## src/rtl/zeroasic_dsp_macc_pipe.sv

```systemverilog
// ----------------------------------------------------------------------------
// zeroasic_dsp_macc_pipe
//
// Parametrised multiply / multiply-add / multiply-accumulate pipeline for the
// Z1010 DSP tile. A valid bit travels with every sample. The pipeline has an
// optional input register stage (p0) and an optional multiplier register
// stage (p1), followed by an always-registered output stage that holds the
// result. In accumulate mode the result register P is the accumulator.
//
// Ports:
//   CLK       in   1        rising-edge clock
//   ARST_N    in   1        asynchronous active-low reset (all registers to 0)
//   EN        in   1        clock enable; 0 freezes every stage
//   CLR       in   1        synchronous clear of valids, P and OVF (ignores EN)
//   IN_VALID  in   1        A/B/C/ACC_LOAD carry a sample this cycle
//   A         in   A_WIDTH  multiplicand
//   B         in   B_WIDTH  multiplier
//   C         in   C_WIDTH  addend (MODE 1) or accumulator preload (MODE 2)
//   ACC_LOAD  in   1        MODE 2: restart accumulation at A*B+C
//   OUT_VALID out  1        P holds a new result
//   P         out  P_WIDTH  result / accumulator register
//   OVF       out  1        overflow flag (sticky while accumulating)
//
// Latency is IN_REG + MULT_REG + 1 enabled edges.
// ----------------------------------------------------------------------------
module zeroasic_dsp_macc_pipe #(
    parameter int A_WIDTH  = 18,
    parameter int B_WIDTH  = 18,
    parameter int C_WIDTH  = 40,
    parameter int P_WIDTH  = 40,
    parameter int IN_REG   = 1,
    parameter int MULT_REG = 1,
    parameter int MODE     = 2,
    parameter int SIGNED   = 1,
    parameter int SATURATE = 0
) (
    input  logic               CLK,
    input  logic               ARST_N,
    input  logic               EN,
    input  logic               CLR,
    input  logic               IN_VALID,
    input  logic [A_WIDTH-1:0] A,
    input  logic [B_WIDTH-1:0] B,
    input  logic [C_WIDTH-1:0] C,
    input  logic               ACC_LOAD,
    output logic               OUT_VALID,
    output logic [P_WIDTH-1:0] P,
    output logic               OVF
);

    // Adds two P_WIDTH operands and returns {overflow, result}. In signed
    // mode the sum is formed one bit wider so the true sign is visible; that
    // bit picks the violated bound when clamping. Unsigned addition can only
    // overflow upwards, so the clamp value is all-ones.
    function automatic logic [P_WIDTH:0] add_sat(input logic [P_WIDTH-1:0] x,
                                                 input logic [P_WIDTH-1:0] y);
        logic signed [P_WIDTH:0] ssum;
        logic        [P_WIDTH:0] usum;
        logic                    ovf;
        logic [P_WIDTH-1:0]      res;
        if (SIGNED != 0) begin
            ssum = $signed({x[P_WIDTH-1], x}) + $signed({y[P_WIDTH-1], y});
            res  = ssum[P_WIDTH-1:0];
            ovf  = ssum[P_WIDTH] != ssum[P_WIDTH-1];
            if (ovf && (SATURATE != 0)) begin
                res = ssum[P_WIDTH] ? {1'b1, {(P_WIDTH-1){1'b0}}}
                                    : {1'b0, {(P_WIDTH-1){1'b1}}};
            end
        end else begin
            usum = {1'b0, x} + {1'b0, y};
            res  = usum[P_WIDTH-1:0];
            ovf  = usum[P_WIDTH];
            if (ovf && (SATURATE != 0)) begin
                res = '1;
            end
        end
        return {ovf, res};
    endfunction

    logic [A_WIDTH-1:0] a_p0;
    logic [B_WIDTH-1:0] b_p0;
    logic [C_WIDTH-1:0] c_p0;
    logic               ld_p0;
    logic               vld_p0;

    // ---- stage p0: optional input register ----
    generate
        if (IN_REG != 0) begin : g_in_reg
            always_ff @(posedge CLK or negedge ARST_N) begin
                if (!ARST_N) begin
                    vld_p0 <= 1'b0;
                    a_p0   <= '0;
                    b_p0   <= '0;
                    c_p0   <= '0;
                    ld_p0  <= 1'b0;
                end else begin
                    if (CLR) begin
                        vld_p0 <= 1'b0;
                    end else if (EN) begin
                        vld_p0 <= IN_VALID;
                    end
                    if (EN) begin
                        a_p0  <= A;
                        b_p0  <= B;
                        c_p0  <= C;
                        ld_p0 <= ACC_LOAD;
                    end
                end
            end
        end else begin : g_in_comb
            // A CLR in this cycle clears the downstream register that would
            // otherwise capture this sample, so the sample is dropped there.
            assign vld_p0 = IN_VALID;
            assign a_p0   = A;
            assign b_p0   = B;
            assign c_p0   = C;
            assign ld_p0  = ACC_LOAD;
        end
    endgenerate

    // Operands are extended to P_WIDTH before multiplying. Because the full
    // product fits in P_WIDTH bits, the low P_WIDTH bits of the product are
    // exact for both signed and unsigned operands.
    logic [P_WIDTH-1:0] a_ext;
    logic [P_WIDTH-1:0] b_ext;
    logic [P_WIDTH-1:0] c_ext;
    logic [P_WIDTH-1:0] mult_prod;

    always_comb begin
        a_ext = {P_WIDTH{(SIGNED != 0) && a_p0[A_WIDTH-1]}};
        a_ext[A_WIDTH-1:0] = a_p0;
        b_ext = {P_WIDTH{(SIGNED != 0) && b_p0[B_WIDTH-1]}};
        b_ext[B_WIDTH-1:0] = b_p0;
        c_ext = {P_WIDTH{(SIGNED != 0) && c_p0[C_WIDTH-1]}};
        c_ext[C_WIDTH-1:0] = c_p0;
        mult_prod = a_ext * b_ext;
    end

    logic [P_WIDTH-1:0] prod_p1;
    logic [P_WIDTH-1:0] c_p1;
    logic               ld_p1;
    logic               vld_p1;

    // ---- stage p1: optional multiplier output register ----
    generate
        if (MULT_REG != 0) begin : g_mult_reg
            always_ff @(posedge CLK or negedge ARST_N) begin
                if (!ARST_N) begin
                    vld_p1  <= 1'b0;
                    prod_p1 <= '0;
                    c_p1    <= '0;
                    ld_p1   <= 1'b0;
                end else begin
                    if (CLR) begin
                        vld_p1 <= 1'b0;
                    end else if (EN) begin
                        vld_p1 <= vld_p0;
                    end
                    if (EN) begin
                        prod_p1 <= mult_prod;
                        c_p1    <= c_ext;
                        ld_p1   <= ld_p0;
                    end
                end
            end
        end else begin : g_mult_comb
            assign vld_p1  = vld_p0;
            assign prod_p1 = mult_prod;
            assign c_p1    = c_ext;
            assign ld_p1   = ld_p0;
        end
    endgenerate

    // Accumulating samples add onto P itself; loads and MODE 1 add C.
    logic [P_WIDTH-1:0] add_base;
    logic [P_WIDTH:0]   add_res;

    always_comb begin
        add_base = c_p1;
        if ((MODE == 2) && !ld_p1) begin
            add_base = P;
        end
        add_res = add_sat(prod_p1, add_base);
    end

    // ---- stage p2: output / accumulator register ----
    always_ff @(posedge CLK or negedge ARST_N) begin
        if (!ARST_N) begin
            OUT_VALID <= 1'b0;
            P         <= '0;
            OVF       <= 1'b0;
        end else if (CLR) begin
            OUT_VALID <= 1'b0;
            P         <= '0;
            OVF       <= 1'b0;
        end else if (EN) begin
            OUT_VALID <= vld_p1;
            if (vld_p1) begin
                case (MODE)
                    0: begin
                        P   <= prod_p1;
                        OVF <= 1'b0;
                    end
                    1: begin
                        P   <= add_res[P_WIDTH-1:0];
                        OVF <= add_res[P_WIDTH];
                    end
                    default: begin
                        P   <= add_res[P_WIDTH-1:0];
                        OVF <= ld_p1 ? add_res[P_WIDTH] : (OVF | add_res[P_WIDTH]);
                    end
                endcase
            end
        end
    end

endmodule

```

## config.mk

```make
export PLATFORM = ihp-sg13g2
export DESIGN_NAME = zeroasic_dsp_macc_pipe
export DESIGN_NICKNAME = d
export VERILOG_FILES = /design/src/rtl/zeroasic_dsp_macc_pipe.sv
export SDC_FILE = /design/constraint.sdc
export NUM_CORES = 1
export LEC_CHECK = 0
export ABC_AREA = 1
export BUFFER_PORTS_ARGS = -buffer_cell sg13g2_buf_2
export CAP_MARGIN = 5
export CORE_UTILIZATION = 60
export DETAILED_ROUTE_END_ITERATION = 7
export PLACE_DENSITY = 0.88
export SYNTH_ARGS = -nofsm -noshare
export SYNTH_HDL_FRONTEND = slang
export SYNTH_SLANG_ARGS = --single-unit
export TNS_END_PERCENT = 10
```

## constraint.sdc

```tcl
create_clock -name CLK -period 6.01 [get_ports CLK]
set_clock_uncertainty 0.2 [all_clocks]
set_input_delay 0.601 -clock CLK [delete_from_list [all_inputs] [get_ports CLK]]
set_output_delay 0.601 -clock CLK [all_outputs]
set_load 0.02 [all_outputs]
```

==> run metrics, run 1 <==
status complete, but fails checks; failing checks max-fanout violations; CP max stage delay 0.26 ns; insertion delay of the later-clocked pin in the worst-skew pair 0.40 ns; Commonest cells post-synth nand2_1, inv_1, xor2_1, xnor2_1, nor2_1; post-synthesis mux area share 2.55%; Routed Antenna Nets 0; GRT Metal4 Usage 0.147%; CP required 6.08 ns; count of distinct cell types in the synthesized netlist 35; post-CTS sizing 0; Worst setup SP type register; vias in the first global route 21100; Hold Startpoint c_ext[37]; syn nets 3591; CP bufs+invs 2; f_max 0.224 GHz; cell taking the most area after synthesis dfrbpq_1; Post-Synthesis Cells 3509; final net count 3796; gr usage total 11.3%; routing usage on Metal3 18.3%; worst relative slew slack 85.6%; pin count of the biggest net entering global routing 17; Congestion Overflow GR 0; total CTS buffers 49; die area 89900 um^2; drt wl/cell 21.2 um; Clock Sinks 198; residual DRC count 0; routed vias 21700; largest delay contributor family on the critical path simple AND/OR/NAND/NOR gates; clk slew on worst S/H paths 0.03 ns; Max H-tree Level 5; antenna violations before repair 0; leading post-synthesis cells by cell area dfrbpq_1, xor2_1, xnor2_1, nand2_1, a21oi_1; first-pass GRT wire length 126000 um; Reg2Reg Setup Slack 1.55 ns; Max-Cap Viols 0; IO Port Bufs 123; RSZ-0062 raised after global routing false; worst hold path endpoint c_ext[37]; post-synth top area share 23.1%; Die Ht 300 um; Compound-Gate Fraction of Synth Area 14.1%; crit path DAT 4.53 ns; crit path max fanout 8; hold crit path type register to register; Initial Utilization 61.0%; Seq cells post-synth 198; FF-to-FF End prod_p1[34]; layer with the highest usage Metal2; DR iter-0 viols 1217; XOR/XNOR Fraction of Synth Area 22.7%; worst hold path depth 2; ANT cells 0; Avg Inst Size Synth 12.0 um^2; Crit-path slowest cell dfrbpq_1; die width 300 um; Initial DRT Pass Iterations 5; Syn. warnings 1; largest family of logic cells by synthesized area simple AND/OR/NAND/NOR gates; gpl congestion 0.480; Simple-Gate Fraction of Synth Area 28.4%; synthesized area 42100 um^2; Worst setup EP type register; core area 69000 um^2; Tightest Pin Transition 0.360 ns; Final setup viols 0; Filler cells 3646; Clock Tree Buf Depth 3; final count of hold timing violations 0; RR Startpoint a_p0[6]; Period minus WS final 4.46 ns; IO Count 124; worst reg2reg path depth 50; critical path class register to register; DPL Wire Length 64100 um; setup tns final 0 ns; CTS root buffer buf_8; vias per std cell 5.85; P&R area growth vs syn 5.02%; Final Max Slew Viols 0; clock tree from TritonCTS built; Metal2 global-route usage 27.8%; DRT Wirelength 78700 um; post-CTS setup buffer count 0; sequential fraction of the synthesis area 23.1%; share of cells above drive strength 1 8.55%; Main synth FF type dfrbpq_1; cts hold-fix bufs 0; Rows 69; Well Taps 0; most used cell, CP nand2_2; top-count cell post-synth nand2_1; max-fanout violation count 1; fin crit share 74.2%
[cell families after synthesis]
logic type | after synthesis
AO/OA/AOI/OAI | 613
multiplexers | 59
buffers and inverters | 514
AND/OR/NAND/NOR | 1467
flip-flops | 198
XOR/XNOR | 658
[worst max-delay path by stage]
stage | start | endpoint | cells after the start
floorplan | b_p0[2] | prod_p1[34] | 47
global route | a_p0[6] | prod_p1[34] | 50
finish | a_p0[6] | prod_p1[34] | 50
CTS | a_p0[6] | prod_p1[34] | 50
detailed placement | a_p0[2] | prod_p1[34] | 43
global placement | a_p0[2] | prod_p1[34] | 46
[worst min-delay path, stage by stage, from the launching register on]
cell	delay (ns)
dfrbpq_1	0.16
inv_1	0.05
o21ai_1	0.05
[sequential cells by signal, summed over array words and instances (netlist names)]
register / flops
a_p0: 18
vld_p1: 1
prod_p1: 36
OVF: 1
ld_p1: 1
c_p1: 40
ld_p0: 1
P: 40
OUT_VALID: 1
c_ext: 40
vld_p0: 1
b_p0: 18
[routing by layer]
layer | routed length [um] | share of wire, %
Metal3 | 34300 | 44
Metal4 | 3300 | 4.2
Metal5 | 1 | 0.0013
Metal2 | 41100 | 52
[area by class of cell]
class / count / area (um^2) / area share (%)
Clock buffer: 49 / 1500 / 3.41
Timing Repair Buffer: 297 / 2380 / 5.39
Sequential cell: 198 / 9700 / 22.0
Multi-Input combinational cell: 2797 / 28500 / 64.6
Clock inverter: 6 / 32.7 / 0.0739
Inverter: 371 / 2030 / 4.60
[placed cells by master, fill, tap and decap left out, types with 90 or more instances in the layout]
cell,netlist,layout
nand2_1,622,622
inv_1,367,373
xor2_1,330,330
xnor2_1,328,328
nor2_1,306,306
a21oi_1,271,271
o21ai_1,231,231
dfrbpq_1,198,198
buf_1,70,174
buf_2,32,123
nand2_2,111,111
nand3_1,103,103
nand2b_1,90,90
[per-stage QoR]
step	hold slack, ns	instances	utilization [%]	setup slack, ns	instance area [um^2]
2_1_floorplan	0.0676	3509	-	2.39	42100
5_1_grt	0.108	3718	64.0	1.04	44200
3_5_place_dp	0.0840	3663	61.8	1.70	42600
4_1_cts	0.0929	3718	64.0	1.62	44200
3_3_place_gp	0.0847	3663	61.8	1.78	42600
6_report	0.0944	3718	64.0	1.55	44200
Power of run 1 is not shown: default switching activity piles up to over one toggle a cycle in this logic, so the estimate is an artifact.
==> run 2, diff against run 1 <==
--- a/config.mk
+++ b/config.mk
@@ -8,9 +8,9 @@
 export ABC_AREA = 1
 export BUFFER_PORTS_ARGS = -buffer_cell sg13g2_buf_2
 export CAP_MARGIN = 5
-export CORE_UTILIZATION = 60
+export CORE_UTILIZATION = 58
 export DETAILED_ROUTE_END_ITERATION = 7
-export PLACE_DENSITY = 0.88
+export PLACE_DENSITY = 0.89
 export SYNTH_ARGS = -nofsm -noshare
 export SYNTH_HDL_FRONTEND = slang
 export SYNTH_SLANG_ARGS = --single-unit
==> constraint.sdc (replaced) <==
create_clock -name CLK -period 3.65 [get_ports CLK]
set_clock_uncertainty 0.2 [all_clocks]
set_input_delay 0.365 -clock CLK [delete_from_list [all_inputs] [get_ports CLK]]
set_output_delay 0.365 -clock CLK [all_outputs]
set_load 0.02 [all_outputs]
==> run metrics, run 2 (same netlist as run 1, synthesis figures left out) <==
status complete, but fails checks (unchanged); failing checks max-fanout violations, negative setup slack (was max-fanout violations); IO Port Bufs 123 (unchanged); Die Ht 304 um (was 300 um); drt wl/cell 26.3 um (was 21.2 um); CTS root buffer buf_8 (unchanged); Tightest Pin Transition 0.373 ns (was 0.360 ns); Reg2Reg Setup Slack -0.95 ns (was 1.55 ns); critical path class register to register (unchanged); largest delay contributor family on the critical path buffers and inverters (was simple AND/OR/NAND/NOR gates); core area 71100 um^2 (was 69000 um^2); vias in the first global route 25800 (was 21100); gr usage total 15.3% (was 11.3%); Max H-tree Level 5 (unchanged); most used cell, CP buf_1 (was nand2_2); Crit-path slowest cell dfrbpq_1 (unchanged); Hold Startpoint B[2] (was c_ext[37]); Initial Utilization 59.1% (was 61.0%); insertion delay of the later-clocked pin in the worst-skew pair 0.41 ns (was 0.40 ns); pre-CTS WS -0.295 ns (was 1.70 ns); Worst setup SP type register (unchanged); gpl congestion 0.474 (was 0.480); clk slew on worst S/H paths 0.04 ns (was 0.03 ns); Metal4 wire len 21900 um (was 3300 um); vias per std cell 6.41 (was 5.85); DPL Wire Length 74400 um (was 64100 um); Final Max Slew Viols 0 (unchanged); area of the multi-input gates 28700 um^2 (was 28500 um^2); wl on Metal2 53600 um (was 41100 um); Metal3 Routed Length 42700 um (was 34300 um); CP required 3.73 ns (was 6.08 ns); P&R area growth vs syn 22.9% (was 5.02%); Clock Sinks 198 (unchanged); Period minus WS final 4.60 ns (was 4.46 ns); Reg area 9720 um^2 (was 9700 um^2); Well Taps 0 (unchanged); worst reg2reg path depth 42 (was 50); Clock Tree Buf Depth 3 (unchanged); DR iter-0 viols 3049 (was 1217); Final setup viols 37 (was 0); FF-to-FF End prod_p1[20] (was prod_p1[34]); f_max 0.217 GHz (was 0.224 GHz); antenna violations before repair 0 (unchanged); hold crit path type primary input to register (was register to register); Initial DRT Pass Iterations 5 (unchanged); CP bufs+invs 21 (was 2); worst hold path depth 3 (was 2); total CTS buffers 49 (unchanged); ANT cells 0 (unchanged); pin count of the biggest net entering global routing 17 (unchanged); most frequent cells in the layout buf_1, nand2_1, inv_1, xor2_1, xnor2_1 (was nand2_1, inv_1, xor2_1, xnor2_1, nor2_1); Congestion Overflow GR 0 (unchanged); worst hold path endpoint b_p0[2] (was c_ext[37]); Filler cells 2896 (was 3646); Routed Antenna Nets 0 (unchanged); Worst setup EP type register (unchanged); fin crit share 126% (was 74.2%); most common cell after layout, fill and taps aside buf_1 (was nand2_1); setup ws final -0.949 ns (was 1.55 ns); crit path max fanout 6 (was 8); RR Startpoint b_p0[0] (was a_p0[6]); WP depth 42 (was 50); Max-Cap Viols 0 (unchanged); IO Count 124 (unchanged); CP max stage delay 0.24 ns (was 0.26 ns); residual DRC count 0 (unchanged); clock tree from TritonCTS built (unchanged); routed vias 28900 (was 21700); RSZ-0062 raised after global routing true (was false); worst relative slew slack 85.1% (was 85.6%); die width 304 um (was 300 um); first-pass GRT wire length 172000 um (was 126000 um); Rows 70 (was 69); final count of hold timing violations 0 (unchanged); final net count 4594 (was 3796); max-fanout violation count 1 (unchanged); crit path DAT 4.68 ns (was 4.53 ns); die area 92600 um^2 (was 89900 um^2); DRT Wirelength 119000 um (was 78700 um); share of cells above drive strength 1 10.5% (was 8.55%)
==> run 2: changes by cell type in the layout (fill, tap and decap cells not counted), moves of 13 or more <==
cell,delta
buf_1,+619
buf_2,+58
buf_8,+36
dfrbpq_1,-13
dfrbpq_2,+13
dlygate4sd3_1,+78
nand2_1,-25
nand2_2,+25
==> run 2: layer usage <==
layer   up-vias  track usage (%)  part of all wire (%)
Metal3     2888             20.0                    36
Metal1    13200                -                     -
Metal2    12800             39.9                    45
Metal5        -                0                  0.47
Metal4      134             3.68                    18
==> run 2: timing repair <==
item / in CTS / in global routing
gates cloned: 0 / 0
gates resized for setup: 41 / 42
endpoints found under the setup margin: 24 / 39
hold endpoints to repair: 76 / 1
hold buffers: 77 / 1
pin swaps: 74 / 53
setup buffers: 98 / 66
==> run 2: worst max path at each step <==
| stage | from | endpoint |
|---|---|---|
| after floorplan | b_p0[2] | prod_p1[34] |
| after global placement | a_p0[2] | prod_p1[34] |
| after detailed placement | b_p0[10] | prod_p1[33] |
| after CTS | b_p0[1] | prod_p1[34] |
| after global routing | b_p0[1] | prod_p1[11] |
| final | b_p0[0] | prod_p1[20] |
==> run 2: through the flow <==
| stage | cell area (um^2) | cells | setup TNS (ns) | utilization [%] | hold slack, ns |
|---|---|---|---|---|---|
| CTS | 51200 | 4479 | -2.44 | 72.0 | 0.00650 |
| finish | 51700 | 4516 | -18.23 | 72.7 | 0.0147 |
| detailed placement | 47600 | 4249 | -2.46 | 66.9 | 0.0887 |
| floorplan | 42100 | 3509 | 0 | - | 0.0676 |
| global route | 51700 | 4516 | -28.15 | 72.7 | 0.0189 |
| global placement | 47600 | 4249 | -0.279 | 66.9 | 0.0843 |
==> run 2: area by class of cell <==
type | count | share of cell area [%]
clock inverter | 6 | 0.0632
sequential | 198 | 18.8
multi-input combinational | 2797 | 55.5
timing repair buffer | 1095 | 18.7
clock buffer | 49 | 2.91
inverter | 371 | 3.94
==> run 2: worst min-delay path, stage by stage <==
cell and delay (ns):
buf_2 0.06, nand2_1 0.06, o21ai_1 0.07
Power of run 2 is left out for the same reason.
==> run 3, diff against run 2 <==
--- a/config.mk
+++ b/config.mk
@@ -5,12 +5,11 @@
 export SDC_FILE = /design/constraint.sdc
 export NUM_CORES = 1
 export LEC_CHECK = 0
-export ABC_AREA = 1
 export BUFFER_PORTS_ARGS = -buffer_cell sg13g2_buf_2
 export CAP_MARGIN = 5
-export CORE_UTILIZATION = 58
+export CORE_UTILIZATION = 59
 export DETAILED_ROUTE_END_ITERATION = 7
-export PLACE_DENSITY = 0.89
+export PLACE_DENSITY = 0.9
 export SYNTH_ARGS = -nofsm -noshare
 export SYNTH_HDL_FRONTEND = slang
 export SYNTH_SLANG_ARGS = --single-unit
==> run metrics, run 3 <==
status complete, but fails checks (unchanged); failing checks design-rule violations, max-fanout violations, negative setup slack (was max-fanout violations, negative setup slack); wl on Metal2 62200 um (was 53600 um); CP bufs+invs 11 (was 21); Main synth FF type dfrbpq_1 (unchanged); Commonest cells post-synth nand2_1, xnor2_1, o21ai_1, nor2_1, buf_1 (was nand2_1, inv_1, xor2_1, xnor2_1, nor2_1); critical path class register to register (unchanged); hold crit path type primary input to register (unchanged); fin crit share 162% (was 126%); total CTS buffers 49 (unchanged); Worst setup EP type register (unchanged); drt wl/cell 30.5 um (was 26.3 um); P&R area growth vs syn 27.3% (was 22.9%); final cell utilization of the core 76.1% (was 72.7%); Period minus WS final 5.91 ns (was 4.60 ns); Metal3 Routed Length 52700 um (was 42700 um); f_max 0.169 GHz (was 0.217 GHz); Reg2Reg Setup Slack -2.26 ns (was -0.95 ns); largest delay contributor family on the critical path compound AO/OA/AOI/OAI gates (was buffers and inverters); pin count of the biggest net entering global routing 17 (unchanged); crit path DAT 6.01 ns (was 4.68 ns); Initial Utilization 59.8% (was 59.1%); vias per std cell 7.03 (was 6.41); Well Taps 0 (unchanged); final net count 5057 (was 4594); core area 77000 um^2 (was 71100 um^2); Non-Filler Cell Area, Final 58500 um^2 (was 51700 um^2); DPL Wire Length 90200 um (was 74400 um); first-pass GRT wire length 204000 um (was 172000 um); most common cell after layout, fill and taps aside buf_1 (unchanged); final count of hold timing violations 0 (unchanged); IO Port Bufs 123 (unchanged); Post-Synthesis Cells 3675 (was 3509); routed vias 35000 (was 28900); synthesized area 46000 um^2 (was 42100 um^2); post-synthesis mux area share 6.75% (was 2.55%); top-count cell post-synth nand2_1 (unchanged); post-synth top area share 21.1% (was 23.1%); Rows 73 (was 70); Syn. warnings 1 (unchanged); Tightest Pin Transition 0.398 ns (was 0.373 ns); gpl congestion 0.490 (was 0.474); syn nets 3757 (was 3591); largest family of logic cells by synthesized area simple AND/OR/NAND/NOR gates (unchanged); IO Count 124 (unchanged); Simple-Gate Fraction of Synth Area 24.8% (was 28.4%); gr usage total 17.3% (was 15.3%); Congestion Overflow GR 0 (unchanged); Avg Inst Size Synth 12.5 um^2 (was 12.0 um^2); Post-DP Area 54100 um^2 (was 47600 um^2); die width 314 um (was 304 um); RSZ-0062 raised after global routing true (unchanged); DRT Wirelength 152000 um (was 119000 um); die area 98700 um^2 (was 92600 um^2); Max H-tree Level 5 (unchanged); Max Used Layer Metal5 (unchanged); max-fanout violation count 1 (unchanged); setup ws final -2.26 ns (was -0.949 ns); count of distinct cell types in the synthesized netlist 37 (was 35); Worst setup SP type register (unchanged); Final Max Slew Viols 0 (unchanged); XOR/XNOR Fraction of Synth Area 22.9% (was 22.7%); Clock Sinks 198 (unchanged); Seq cells post-synth 198 (unchanged); Crit-path slowest cell xnor2_1 (was dfrbpq_1); worst relative slew slack 84.1% (was 85.1%); Metal4 wire len 35100 um (was 21900 um); antenna violations before repair 0 (unchanged); pre-CTS WS -1.33 ns (was -0.295 ns); Max-Cap Viols 0 (unchanged); Die Ht 314 um (was 304 um); CP max stage delay 0.33 ns (was 0.24 ns); ANT cells 0 (unchanged); Final setup viols 37 (unchanged); cell taking the most area after synthesis dfrbpq_1 (unchanged); vias in the first global route 29700 (was 25800); share of cells above drive strength 1 8.84% (was 10.5%); Compound-Gate Fraction of Synth Area 16.2% (was 14.1%); CP required 3.75 ns (was 3.73 ns); leading post-synthesis cells by cell area dfrbpq_1, xnor2_1, nand2_1, o21ai_1, mux2_1 (was dfrbpq_1, xor2_1, xnor2_1, nand2_1, a21oi_1); crit path max fanout 6 (unchanged); most frequent cells in the layout buf_1, nand2_1, xnor2_1, o21ai_1, nor2_1 (was buf_1, nand2_1, inv_1, xor2_1, xnor2_1); DR iter-0 viols 4644 (was 3049); Initial DRT Pass Iterations 8 (was 5); clk slew on worst S/H paths 0.03 ns (was 0.04 ns); insertion delay of the later-clocked pin in the worst-skew pair 0.43 ns (was 0.41 ns); CTS root buffer buf_16 (was buf_8); Clock Tree Buf Depth 3 (unchanged); residual DRC count 53 (was 0); Routed Antenna Nets 0 (unchanged); clock tree from TritonCTS built (unchanged); sequential fraction of the synthesis area 21.1% (was 23.1%)
[run 3: changes by cell type in the layout (fill, tap and decap cells not counted), moves of 43 or more]
cell / before / now
buf_1: 793 / 1239
inv_1: 371 / 92
xnor2_1: 328 / 556
xor2_1: 330 / 170
o21ai_1: 231 / 375
nand2_2: 136 / 23
mux2_1: 59 / 171
a21oi_1: 260 / 187
buf_2: 181 / 240
nor2_1: 303 / 250
nand3_1: 103 / 56
nand4_1: 3 / 46
[run 3: repair_timing]
action	CTS	global route
hold buffers	22	21
hold endpoints to repair	23	21
setup buffers	46	74
endpoints found under the setup margin	27	36
pin swaps	66	95
resized for setup	42	87
[run 3: final timing paths]
kind,start,to,depth (start not counted)
hold reg to reg,P[13],P[13],2
setup / recovery,b_p0[1],prod_p1[35],41
setup reg to reg,b_p0[1],prod_p1[35],41
hold / removal,B[3],b_p0[3],2
max in group asynchronous,ARST_N,P[29],5
min in group asynchronous,ARST_N,c_ext[24],2
[run 3: kinds of logic after synthesis]
family,Yosys count
DFF,198
xor gates and xnor gates,726
muxes,171
buffers and inverters,424
and+or+nand+nor,1398
AOI/OAI and AO/OA,758
[run 3: metrics by stage]
step / hold WS, ns / setup TNS [ns] / std cells
after floorplan: 0.0762 / -5.45 / 3675
after global placement: 0.0782 / -9.36 / 4767
after detailed placement: 0.0850 / -14.61 / 4767
after CTS: 0.000892 / -15.71 / 4891
after global routing: 0.000987 / -40.35 / 4980
final: 0.0313 / -37.84 / 4980
[run 3: metal layers]
metal	vias up	track usage (%)
Metal2	15400	44.2
Metal3	4392	22.1
Metal5	-	0.00700
Metal4	427	5.53
Metal1	14800	-
[run 3: cell type report]
cell class                      count  area, um^2
Clock buffer                       50        2230
Clock inverter                      6        32.7
Fill cell                        2779       18400
Inverter                           87         475
Multi-Input combinational cell   3053       32800
Sequential cell                   198        9730
Timing Repair Buffer             1586       13300
Power of run 3 is left out for the same reason.
